==> config.mk <==
export PLATFORM = ihp-sg13g2
export DESIGN_NAME = pwr_arbiter
export DESIGN_NICKNAME = d
export VERILOG_FILES = /design/src/rtl/pwr_arb_pkg.sv /design/src/rtl/mul_pipe.sv /design/src/rtl/pwr_arbiter.sv
export SDC_FILE = /design/constraint.sdc
export NUM_CORES = 1
export LEC_CHECK = 0
export ABC_AREA = 1
export BUFFER_PORTS_ARGS = -buffer_cell sg13g2_buf_2
export CAP_MARGIN = 15
export CELL_PAD_IN_SITES_DETAIL_PLACEMENT = 0
export CELL_PAD_IN_SITES_GLOBAL_PLACEMENT = 1
export CORE_UTILIZATION = 44
export DETAILED_ROUTE_END_ITERATION = 6
export GPL_TIMING_DRIVEN = 0
export PLACE_DENSITY_LB_ADDON = 0.1
export SYNTH_ARGS = -nofsm -noshare
export SYNTH_HDL_FRONTEND = slang
export SYNTH_SLANG_ARGS = --single-unit
==> constraint.sdc <==
create_clock -name CLK -period 3 [get_ports CLK]
set_input_delay 0.9 -clock CLK [delete_from_list [all_inputs] [get_ports CLK]]
set_output_delay 0.9 -clock CLK [all_outputs]
set_load 0.02 [all_outputs]
==> src/rtl/pwr_arb_pkg.sv <==
// Shared types and defaults for the round-robin multiplier arbiter.
package pwr_arb_pkg;

  localparam int unsigned N_DEF   = 4;
  localparam int unsigned W_DEF   = 8;
  localparam int unsigned LAT_DEF = 2;

  function automatic int unsigned id_width(int unsigned n);
    return (n > 1) ? $clog2(n) : 1;
  endfunction

  localparam int unsigned ID_W_DEF = id_width(N_DEF);

  typedef enum logic [1:0] {
    IDLE = 2'd0,
    MUL  = 2'd1,
    DONE = 2'd2
  } state_e;

endpackage

==> src/rtl/mul_pipe.sv <==
// Registered unsigned W x W multiplier, LAT register stages, async active-low clear.
module mul_pipe #(
  parameter int unsigned W   = 8,
  parameter int unsigned LAT = 2
) (
  input  logic           clk_i,
  input  logic           rst_ni,
  input  logic           ld_i,
  input  logic [W-1:0]   a_i,
  input  logic [W-1:0]   b_i,
  output logic [2*W-1:0] p_o
);

  logic [W-1:0]   a_q, b_q;
  logic [2*W-1:0] prod;

  // The operand register is the first of the LAT stages and holds until the next load.
  always_ff @(posedge clk_i or negedge rst_ni) begin
    if (!rst_ni) begin
      a_q <= '0;
      b_q <= '0;
    end else if (ld_i) begin
      a_q <= a_i;
      b_q <= b_i;
    end
  end

  assign prod = (2*W)'(a_q) * (2*W)'(b_q);

  generate
    if (LAT == 1) begin : g_comb
      assign p_o = prod;
    end else begin : g_pipe
      logic [2*W-1:0] stage_q [LAT-1];

      always_ff @(posedge clk_i or negedge rst_ni) begin
        if (!rst_ni) begin
          for (int unsigned i = 0; i < LAT - 1; i++) stage_q[i] <= '0;
        end else begin
          stage_q[0] <= prod;
          for (int unsigned i = 1; i < LAT - 1; i++) stage_q[i] <= stage_q[i-1];
        end
      end

      assign p_o = stage_q[LAT-2];
    end
  endgenerate

endmodule

==> src/rtl/pwr_arbiter.sv <==
// Round-robin arbiter sharing one registered multiplier among N requesters.
module pwr_arbiter
  import pwr_arb_pkg::*;
#(
  parameter int unsigned N   = N_DEF,
  parameter int unsigned W   = W_DEF,
  parameter int unsigned LAT = LAT_DEF
) (
  input  logic                   CLK,
  input  logic                   aRSTin,
  input  logic [N-1:0]           req,
  input  logic [N*W-1:0]         opa,
  input  logic [N*W-1:0]         opb,
  output logic [N-1:0]           ack,
  output logic                   vld,
  output logic [id_width(N)-1:0] rid,
  output logic [2*W-1:0]         result,
  output logic                   busy
);

  localparam int unsigned IDW = id_width(N);
  localparam int unsigned CW  = $clog2(LAT + 1);

  logic [1:0]     sync_q;
  logic           rst_n;
  state_e         state_q, state_d;
  logic [CW-1:0]  cnt_q, cnt_d;
  logic [IDW-1:0] id_q, id_d, ptr_q, ptr_d, rid_q, rid_d, gnt;
  logic [N-1:0]   ack_q, ack_d;
  logic           vld_q, vld_d;
  logic [2*W-1:0] result_q, result_d, mul_p;
  logic [W-1:0]   sel_a, sel_b;
  logic           hit, ld;
  int unsigned    idx;

  // Assert asynchronously, release two edges after aRSTin rises.
  always_ff @(posedge CLK or negedge aRSTin) begin
    if (!aRSTin) sync_q <= '0;
    else         sync_q <= {sync_q[0], 1'b1};
  end

  assign rst_n = sync_q[1];

  always_comb begin
    hit   = 1'b0;
    gnt   = '0;
    idx   = 0;
    sel_a = '0;
    sel_b = '0;
    for (int unsigned k = 0; k < N; k++) begin
      idx = 32'(ptr_q) + k;
      if (idx >= N) idx = idx - N;
      if (!hit && req[IDW'(idx)]) begin
        hit = 1'b1;
        gnt = IDW'(idx);
      end
    end
    for (int unsigned j = 0; j < N; j++) begin
      if (gnt == IDW'(j)) begin
        sel_a = opa[j*W +: W];
        sel_b = opb[j*W +: W];
      end
    end
  end

  always_comb begin
    state_d  = state_q;
    cnt_d    = cnt_q;
    id_d     = id_q;
    ptr_d    = ptr_q;
    rid_d    = rid_q;
    result_d = result_q;
    ack_d    = '0;
    vld_d    = 1'b0;
    ld       = 1'b0;
    case (state_q)
      IDLE: begin
        if (hit) begin
          state_d    = MUL;
          cnt_d      = CW'(LAT);
          id_d       = gnt;
          ack_d[gnt] = 1'b1;
          ld         = 1'b1;
        end
      end
      MUL: begin
        if (cnt_q == CW'(1)) begin
          state_d  = DONE;
          vld_d    = 1'b1;
          rid_d    = id_q;
          result_d = mul_p;
          ptr_d    = (id_q == IDW'(N - 1)) ? '0 : id_q + 1'b1;
        end else begin
          cnt_d = cnt_q - 1'b1;
        end
      end
      DONE:    state_d = IDLE;
      default: state_d = IDLE;
    endcase
  end

  always_ff @(posedge CLK or negedge rst_n) begin
    if (!rst_n) begin
      state_q  <= IDLE;
      cnt_q    <= '0;
      id_q     <= '0;
      ptr_q    <= '0;
      rid_q    <= '0;
      ack_q    <= '0;
      vld_q    <= 1'b0;
      result_q <= '0;
    end else begin
      state_q  <= state_d;
      cnt_q    <= cnt_d;
      id_q     <= id_d;
      ptr_q    <= ptr_d;
      rid_q    <= rid_d;
      ack_q    <= ack_d;
      vld_q    <= vld_d;
      result_q <= result_d;
    end
  end

  mul_pipe #(
    .W   (W),
    .LAT (LAT)
  ) u_mul (
    .clk_i  (CLK),
    .rst_ni (rst_n),
    .ld_i   (ld),
    .a_i    (sel_a),
    .b_i    (sel_b),
    .p_o    (mul_p)
  );

  assign ack    = ack_q;
  assign vld    = vld_q;
  assign rid    = rid_q;
  assign result = result_q;
  assign busy   = (state_q != IDLE);

endmodule

== Yosys cells after proc, flatten, opt, wreduce, memory -nomap -nowiden ==
Index checks and enable logic that the tools add are counted.
W data, S select, Z words.

* Add/sub/neg operators: 9
* Multipliers: 1
* Divide/modulo/power cells: 0
* $lt $le $gt $ge: 10
* Equal/unequal tests: 9
* Shifts and indexed selects: 0
* Muxes and demuxes: 43
* Bitwise operators: 0
* Reductions and logical operators: 15

{| class="wikitable"
|+ Operators with widths
! operator !! number
|-
| $mux W8 || 8
|-
| $mux W2 || 13
|-
| $mul A8 B8 Y16 || 1
|-
| $lt A2 B3 Y1 const B || 5
|-
| $mux W1 || 13
|-
| $sub A2 B1 Y2 const B || 5
|-
| $ge A3 B3 Y1 const B || 3
|-
| $bmux W1 S2 || 4
|-
| $mux W4 || 2
|-
| $pmux W2 S2 || 2
|-
| $add A2 B2 Y3 const B || 2
|-
| $eq A2 B1 Y1 const B || 3
|-
| $eq A2 B2 Y1 const B || 3
|-
| $ne A2 B2 Y1 const B || 3
|-
| $reduce_and A2 Y1 || 3
|-
| $logic_and A1 B1 Y1 || 4
|-
| $logic_not A2 Y1 || 2
|-
| $reduce_bool A2 Y1 || 2
|-
| $add A2 B1 Y3 const B || 1
|-
| $ge A2 B3 Y1 const B || 1
|-
| $logic_not A1 Y1 || 3
|-
| $reduce_and A3 Y1 || 1
|-
| $add A2 B1 Y2 const B || 1
|-
| $demux W1 S2 || 1
|-
| $ge A2 B1 Y1 const B || 1
|}

* Register bits: 65
* Latch bits: 0
* RAM bits: 0
* Bits in read-only memories: 0
* Bits of input ports: 70
* Output and inout port bits: 24
* Logic and storage cells: 99
* Memories: 0

== Logic depth before layout (Yosys ltp) ==
Gate-level depths: netlist of run 1.

* Depth in word-level cells: 20
* Mapped depth: 31

== Modules after synthesis ==
From an unflattened synthesis of run 1, not the netlist that was laid out.

* Cell total of the unflattened synthesis: 811
* Area, all modules: 10202.1 µm²

{| class="wikitable"
|+ Modules (own cells, without submodules)
! module !! instances !! cells an instance !! area each (µm²)
|-
| mul_pipe || 1 || 508 || 6176.0
|-
| pwr_arbiter || 1 || 303 || 4026.1
|}

== Worst setup path after synthesis of run 1 ==
OpenSTA, ideal clock, no wires.

* Path type: input to register
* Start: input req[3]
* End: register u_mul.a_q[2]
* Setup time: 0.128 ns
* Arrival time: 2.073 ns
* Required time: 2.872 ns
* Path slack: 0.798 ns
* Cell stages on the path: 13
* Buffers on the path: 1
* Path through: inv_1 o21ai_1 nand2_1 o21ai_1 nor4_1 inv_1 o21ai_1 a21oi_1 inv_1 nor2_1 buf_1 a221oi_1 a22oi_1

* Word-level cells in the longest chain between the ends: 17
* Elaborated cells between the ends (all ways): 32
* Classes of those cells: eq/ne (3); mux (22); reduce/logical (7)

{| class="wikitable"
|+ Ends and longest elaborated chain
! element !! RTL line !! text
|-
| from (decl) || pwr_arbiter.sv:11 || <nowiki>input logic [N-1:0] req,</nowiki>
|-
| $bmux W1 S2 || pwr_arbiter.sv:53 || <nowiki>if (!hit && req[IDW'(idx)]) begin</nowiki>
|-
| $mux W1 (not written as such) || pwr_arbiter.sv:53 ||
|-
| $mux W1 || pwr_arbiter.sv:53 ||
|-
| $logic_not A1 Y1 || pwr_arbiter.sv:53 ||
|-
| $logic_and A1 B1 Y1 || pwr_arbiter.sv:53 ||
|-
| $mux W1 || pwr_arbiter.sv:53 ||
|-
| $logic_not A1 Y1 || pwr_arbiter.sv:53 ||
|-
| $logic_and A1 B1 Y1 || pwr_arbiter.sv:53 ||
|-
| $mux W1 || pwr_arbiter.sv:53 ||
|-
| $logic_not A1 Y1 || pwr_arbiter.sv:53 ||
|-
| $logic_and A1 B1 Y1 || pwr_arbiter.sv:53 ||
|-
| $mux W2 || pwr_arbiter.sv:53 ||
|-
| $logic_not A2 Y1 || pwr_arbiter.sv:59 || <nowiki>if (gnt == IDW'(j)) begin</nowiki>
|-
| $mux W8 (4 in a row) || pwr_arbiter.sv:59 ||
|-
| to (signal assigned) || mul_pipe.sv:23 || <nowiki>a_q <= a_i;</nowiki>
|-
| to (decl) || mul_pipe.sv:14 || <nowiki>logic [W-1:0] a_q, b_q;</nowiki>
|}

Parallel ways exist; a longest one is shown, timed or not. The select of a mux whose other input is x is not followed.
A chain may end at the register's enable or synchronous reset.

== Final worst setup path of run 1 ==
* Start: register u_mul.b_q[6]
* End: register u_mul.g_pipe.stage_q (netlist bit u_mul.p_o[14])

* Word-level cells in the longest chain between the ends: 1

{| class="wikitable"
|+ Ends and longest elaborated chain
! element !! RTL line !! text
|-
| from (decl) || mul_pipe.sv:14 ||
|-
| from (signal assigned) || mul_pipe.sv:24 || <nowiki>b_q <= b_i;</nowiki>
|-
| $mul A8 B8 Y16 || mul_pipe.sv:28 || <nowiki>assign prod = (2*W)'(a_q) * (2*W)'(b_q);</nowiki>
|-
| named net u_mul.prod[14] || mul_pipe.sv:15 || <nowiki>logic [2*W-1:0] prod;</nowiki>
|-
| to (decl) || mul_pipe.sv:34 || <nowiki>logic [2*W-1:0] stage_q [LAT-1];</nowiki>
|}

The timed path passes the listed nets, and every way through them passes these cells.

==> results of run 1 <==
kinds of logic after synthesis:
logic type                after synthesis  synth area share, %
and+or+nand+nor                       305                 27.9
AOI/OAI and AO/OA                     109                 12.6
buffers and inverters                 106                 8.70
xor gates and xnor gates               77                 12.3
DFF                                    65                 35.0
muxes                                  17                 3.39
other                                   1               0.0798
sequential cells by signal, indices dropped and copies added (netlist names), 4 cells and up:
name       flops
u_mul.p_o     16
ack            4
result        16
u_mul.b_q      8
u_mul.a_q      8
per-stage QoR:
| stage | hold WS (ps) | util (%) | std cells | setup slack (ps) | area (um2) |
|---|---|---|---|---|---|
| after detailed placement | 188 | 51.0 | 810 | 200 | 10200 |
| after global placement | 186 | 49.7 | 773 | 318 | 9940 |
| after global routing | 199 | 55.2 | 842 | 78.6 | 11000 |
| after floorplan | 184 | - | 680 | 798 | 9100 |
| after CTS | 196 | 55.2 | 842 | 366 | 11000 |
| final | 195 | 55.2 | 842 | 423 | 11000 |
worst max path at each step:
| stage | start | end | slack [ps] | cells past startpoint |
|---|---|---|---|---|
| 5_1_grt | u_mul.b_q[6] | u_mul.p_o[14] | 80 | 24 |
| 6_report | u_mul.b_q[6] | u_mul.p_o[14] | 420 | 24 |
| 3_3_place_gp | req[3] | u_mul.a_q[2] | 320 | 14 |
| 4_1_cts | u_mul.a_q[1] | u_mul.p_o[14] | 370 | 24 |
| 2_1_floorplan | req[3] | u_mul.a_q[2] | 800 | 13 |
| 3_5_place_dp | req[3] | u_mul.a_q[2] | 200 | 15 |
area by class of cell:
cell class              count  share of cell area [%]
tie cells                   1                  0.0657
clock inverters            15                   0.740
flip-flops and latches     65                    28.8
multi-input cells         508                    46.3
plain buffers              26                    3.21
repair buffers            130                    10.1
clock buffers              17                    6.79
inverters                  80                    3.96
Yosys cell counts (3+ instances only):
master    count
nand2_2      27
a221oi_1     11
nand2b_1     13
nand2_1     127
nand3b_1      4
xor2_1       32
a22oi_1      23
dfrbpq_1     65
xnor2_1      45
or2_1         3
a21oi_2       5
nor2_2        4
nor2_1       45
nor4_1        3
buf_4         3
inv_1        79
nor2b_1      28
nand3_1      40
buf_1        12
mux2_1       17
a21oi_1      47
buf_8         6
o21ai_1      14
and2_1        7
nor3_1        3
buf_2         4
a21o_1        9
routing by layer:
metal / GRT usage [%] / up-vias / share of wire [%]
Metal1: - / 2548 / -
Metal2: 21.0 / 2118 / 53
Metal3: 13.6 / 92 / 44
Metal4: 0.269 / 0 / 3.3
Metal5: 0 / - / 0
==> out/results.tsv, run 1 <==
stage	metric	value	unit
status	failing checks	max-fanout violations	
status	outcome	complete, but fails checks	
worst_setup_path	Worst setup SP type	flip-flop	
logic_synthesis	Yosys cell types	31	
drt	routed vias/inst	5.65	
worst_hold_path	Hold Startpoint	sync_q[0]	
grt	largest net degree at the start of global routing	17	
drt	ANT nets after route	0	
logic_synthesis	Mapped Cells	680	
finish	register area	0.00318	mm2
drt	WL Metal4	633	um
clocking	postcts setup bufs	0	
finish	share of cells above drive strength 1	19.2	%
drt	drt pass-1 iters	4	
sta	worst clock skew	11.3	ps
finish	most common cell after layout, fill and taps aside	nand2_1	
sta	final hold vios	0	
logic_synthesis	most frequently used flop master after synthesis	dfrbpq_1	
logic_synthesis	sequential share of the synthesized area	35.0	%
worst_setup_path	worst r2r src	u_mul.b_q[6]	
logic_synthesis	syn_nets	750	
placement	routability-driven placement congestion ratio	0.589	
drt	Avg WL per Cell	22.8	um
worst_hold_path	hold depth	0	
floorplan	core footprint	0.0200	mm2
worst_setup_path	slowest library cell on the worst path	dfrbpq_1	
sta	Fmax achieved	0.388	GHz
logic_synthesis	Mean Syn Cell Area	13.4	um2
drt	initial DRC count	181	
drt	overall routed net length	19200	um
drt	Metal3 wire length	8460	um
clocking	CTS Buffer Depth	2	
grt	initial antenna violation count	0	
clocking	Hold Buf Count CTS	0	
worst_setup_path	critical path, cell by cell	buf_16, buf_1, nand2_2, xnor2_1, nor2_2, a21oi_2, xnor2_1, xnor2_1, xnor2_1, xor2_1, xnor2_1, nand2_1, nand2_2, nor2_1, nor2_2, nand2_2, nand3_1, nand2_2, nand2_2, nand2_2, nand2_2, nand2_2, nand2_2, nand2_2	
finish	area delta synth->final	21.4	%
sta	max-slew violations	0	
logic_synthesis	leading area contributor after synthesis	dfrbpq_1	
sta	slew margin rel.	85.6	%
sta	Worst-Margin Slew	362	ps
grt	first-pass GRT wire length	30700	um
logic_synthesis	Synth top area share	35.0	%
finish	n_diodes	0	
grt	Tot GR Track Use	8.52	%
clocking	CTS clk-pin slew, worst paths	30	ps
drt	DRC viols	0	
logic_synthesis	Synth area leaders	dfrbpq_1, nand2_1, xnor2_1, xor2_1, inv_1	
worst_setup_path	crit path DAT	2750	ps
sta	RSZ-0062 raised after global routing	false	
worst_setup_path	Reg2Reg Depth	24	
run	max cap viols	0	
sta	max-fanout violation count	1	
floorplan	Std-Cell Rows	37	
clocking	root buf cell	buf_8	
finish	Multi-input gate area	0.00511	mm2
clocking	Worst-Skew Late Latency	300	ps
worst_hold_path	HP Class	flip-flop to flip-flop	
finish	FILL cells	1200	
finish	NumNets Final	899	
worst_setup_path	CP Class	flip-flop to flip-flop	
clocking	H-tree depth	4	
placement	placed wire-length estimate	15800	um
clocking	CTS tree	done	
worst_setup_path	Setup crit end kind	flip-flop	
worst_setup_path	Top cell by count, worst path	nand2_2	
logic_synthesis	post-synthesis instance area	0.00910	mm2
finish	most frequent cells in the layout	nand2_1, buf_2, inv_1	
logic_synthesis	Seq cells post-synth	65	
sta	Setup TNS	0	ps
sta	minimum clock period	2580	ps
clocking	cts repair resizes	0	
sta	Tcrit/Tclk final	85.9	%
drt	WL Metal2	10100	um
worst_setup_path	worst path bufs/invs	2	
worst_setup_path	end of the worst register-to-register path	u_mul.p_o[14]	
worst_setup_path	Worst Path Required	3180	ps
floorplan	IO Pins	94	
floorplan	total die area	0.0320	mm2
worst_setup_path	CP max stage delay	220	ps
logic_synthesis	yosys warns	1	
grt	vias in the first global route	5001	
drt	via count	4758	
floorplan	die height	179	um
floorplan	well tap count	0	
worst_setup_path	delay-heaviest family, CP	simple AND/OR/NAND/NOR gates	
floorplan	Initial Utilization	45.5	%
worst_hold_path	Hold Path Sink	sync_q[1]	
clocking	Num CTS Buffers	17	
placement	# port buffers	93	
worst_setup_path	crit path max fanout	8	
floorplan	Die X	179	um
sta	Setup violations, final	0	
grt	grt total ovfl	0	
worst_setup_path	Reg2Reg Setup Slack	420	ps
clocking	CTS sink cnt	65	
Power of run 1 is not shown: default switching activity piles up to over one toggle a cycle in this logic, so the estimate is an artifact.
==> inputs of run 2 (changes only) <==
Settings changed: CORE_ASPECT_RATIO set to 1.5, MAX_ROUTING_LAYER set to Metal4.
==> out/results.tsv, run 2 (same netlist as run 1, synthesis figures left out) <==
stage	metric	value	unit	change
status	outcome	complete, but fails checks		unchanged
worst_hold_path	HP Class	flip-flop to flip-flop		unchanged
floorplan	Die X	152	um	was 179 um
floorplan	Initial Utilization	44.7	%	was 45.5%
sta	max-slew violations	0		unchanged
grt	largest net degree at the start of global routing	17		unchanged
floorplan	well tap count	0		unchanged
placement	Placed Cells	810		unchanged
sta	final hold slack	195	ps	about the same
grt	vias in the first global route	4771		was 5001
grt	Tot GR Track Use	11.9	%	was 8.52%
placement	routability-driven placement congestion ratio	0.772		was 0.589
clocking	CTS sink cnt	65		unchanged
drt	via count	4747		was 4758
sta	slew margin rel.	88.4	%	was 85.6%
drt	ANT nets after route	0		unchanged
worst_setup_path	Top cell by count, worst path	nand2_2		unchanged
status	failing checks	max-fanout violations		unchanged
placement	# port buffers	93		unchanged
clocking	CTS tree	done		unchanged
sta	max-fanout violation count	1		unchanged
finish	NumNets Final	899		unchanged
sta	final hold vios	0		unchanged
sta	RSZ-0062 raised after global routing	false		unchanged
sta	Setup violations, final	0		unchanged
clocking	Num CTS Buffers	17		unchanged
clocking	Hold Buf Count CTS	0		unchanged
clocking	CTS clk-pin slew, worst paths	30	ps	about the same
floorplan	core footprint	0.0204	mm2	was 0.0200 mm2
drt	WL Metal2	10800	um	was 10100 um
sta	worst clock skew	6.60	ps	was 11.3 ps
drt	top layer used by detailed routing	Metal4		unchanged
worst_setup_path	Worst Path Required	3170	ps	was 3180 ps
drt	drt pass-1 iters	5		was 4
clocking	Worst-Skew Late Latency	290	ps	was 300 ps
floorplan	total die area	0.0322	mm2	was 0.0320 mm2
clocking	CTS Buffer Depth	2		unchanged
worst_setup_path	crit path DAT	2750	ps	about the same
clocking	H-tree depth	4		unchanged
sta	Worst-Margin Slew	291	ps	was 362 ps
clocking	cts repair resizes	0		unchanged
finish	most common cell after layout, fill and taps aside	nand2_1		unchanged
floorplan	die height	211	um	was 179 um
worst_setup_path	worst path bufs/invs	2		unchanged
clocking	root buf cell	buf_8		unchanged
worst_setup_path	delay-heaviest family, CP	simple AND/OR/NAND/NOR gates		unchanged
grt	grt total ovfl	0		unchanged
worst_setup_path	slowest library cell on the worst path	dfrbpq_1		unchanged
sta	Setup TNS	0	ps	unchanged
drt	initial DRC count	334		was 181
drt	Metal3 wire length	7790	um	was 8460 um
worst_setup_path	CP Class	flip-flop to flip-flop		unchanged
drt	DRC viols	0		unchanged
finish	area delta synth->final	21.4	%	unchanged
worst_setup_path	critical path, cell by cell	buf_16, buf_1, nand2_2, xnor2_1, nor2_2, a21oi_2, xnor2_1, xnor2_1, xnor2_1, xor2_1, xnor2_1, nand2_1, nand2_2, nand2_2, nand3_1, nand2_2, nand3_1, nand2_2, nand2_2, nand2_2, nand2_2, nand2_2, nand2_2, nand2_2		was buf_16, buf_1, nand2_2, xnor2_1, nor2_2, a21oi_2, xnor2_1, xnor2_1, xnor2_1, xor2_1, xnor2_1, nand2_1, nand2_2, nor2_1, nor2_2, nand2_2, nand3_1, nand2_2, nand2_2, nand2_2, nand2_2, nand2_2, nand2_2, nand2_2
sta	Fmax achieved	0.388	GHz	about the same
grt	initial antenna violation count	0		unchanged
drt	WL Metal4	856	um	was 633 um
worst_setup_path	crit path max fanout	8		unchanged
drt	overall routed net length	19500	um	was 19200 um
drt	Avg WL per Cell	23.1	um	was 22.8 um
run	max cap viols	0		unchanged
grt	first-pass GRT wire length	31200	um	was 30700 um
floorplan	IO Pins	94		unchanged
finish	n_diodes	0		unchanged
worst_setup_path	Setup crit end kind	flip-flop		unchanged
floorplan	Std-Cell Rows	46		was 37
finish	share of cells above drive strength 1	19.2	%	unchanged
sta	minimum clock period	2580	ps	about the same
finish	most frequent cells in the layout	nand2_1, buf_2, inv_1		unchanged
worst_setup_path	Worst setup SP type	flip-flop		unchanged
drt	routed vias/inst	5.64		was 5.65
finish	fin cells	842		unchanged
sta	Tcrit/Tclk final	85.9	%	about the same
clocking	postcts setup bufs	0		unchanged
worst_setup_path	CP max stage delay	210	ps	was 220 ps
placement	placed wire-length estimate	15900	um	was 15800 um
[run 2: cell counts in the layout (fill, tap and decap cells not counted)]
No cell type changed its count.
[run 2: area by class of cell]
cell class,instances,area [um2]
Fill cell,1217,9330
Multi-Input combinational cell,508,5110
Sequential cell,65,3180
Timing Repair Buffer,130,1110
Clock buffer,17,749
Inverter,80,437
Buffer,26,354
Clock inverter,15,81.6
Tie cell,1,7.26
[run 2: layer usage]
metal,global-route usage (%),up-vias
Metal1,-,2560
Metal3,12.2,137
Metal5,-,-
Metal4,0,0
Metal2,23.3,2050
[run 2: worst paths after layout]
check | depth (start not counted) | startpoint | slack [ps] | to
worst min-delay path | 0 | sync_q[0] | 190 | sync_q[1]
max in group asynchronous | 4 | sync_q[1] | 1690 | u_mul.p_o[0]
worst max-delay path | 24 | u_mul.b_q[6] | 420 | u_mul.p_o[14]
worst max register to register | 24 | u_mul.b_q[6] | 420 | u_mul.p_o[14]
min in group asynchronous | 1 | sync_q[1] | 490 | u_mul.b_q[4]
worst min register to register | 0 | sync_q[0] | 190 | sync_q[1]
[run 2: per-stage QoR]
stage / utilization (%) / cell area (um2) / setup slack, ps
CTS: 54.2 / 11000 / 405
floorplan: - / 9100 / 798
global route: 54.2 / 11000 / 91.3
detailed placement: 50.1 / 10200 / 229
finish: 54.2 / 11000 / 423
global placement: 48.8 / 9940 / 365
Power of run 2 is left out for the same reason.
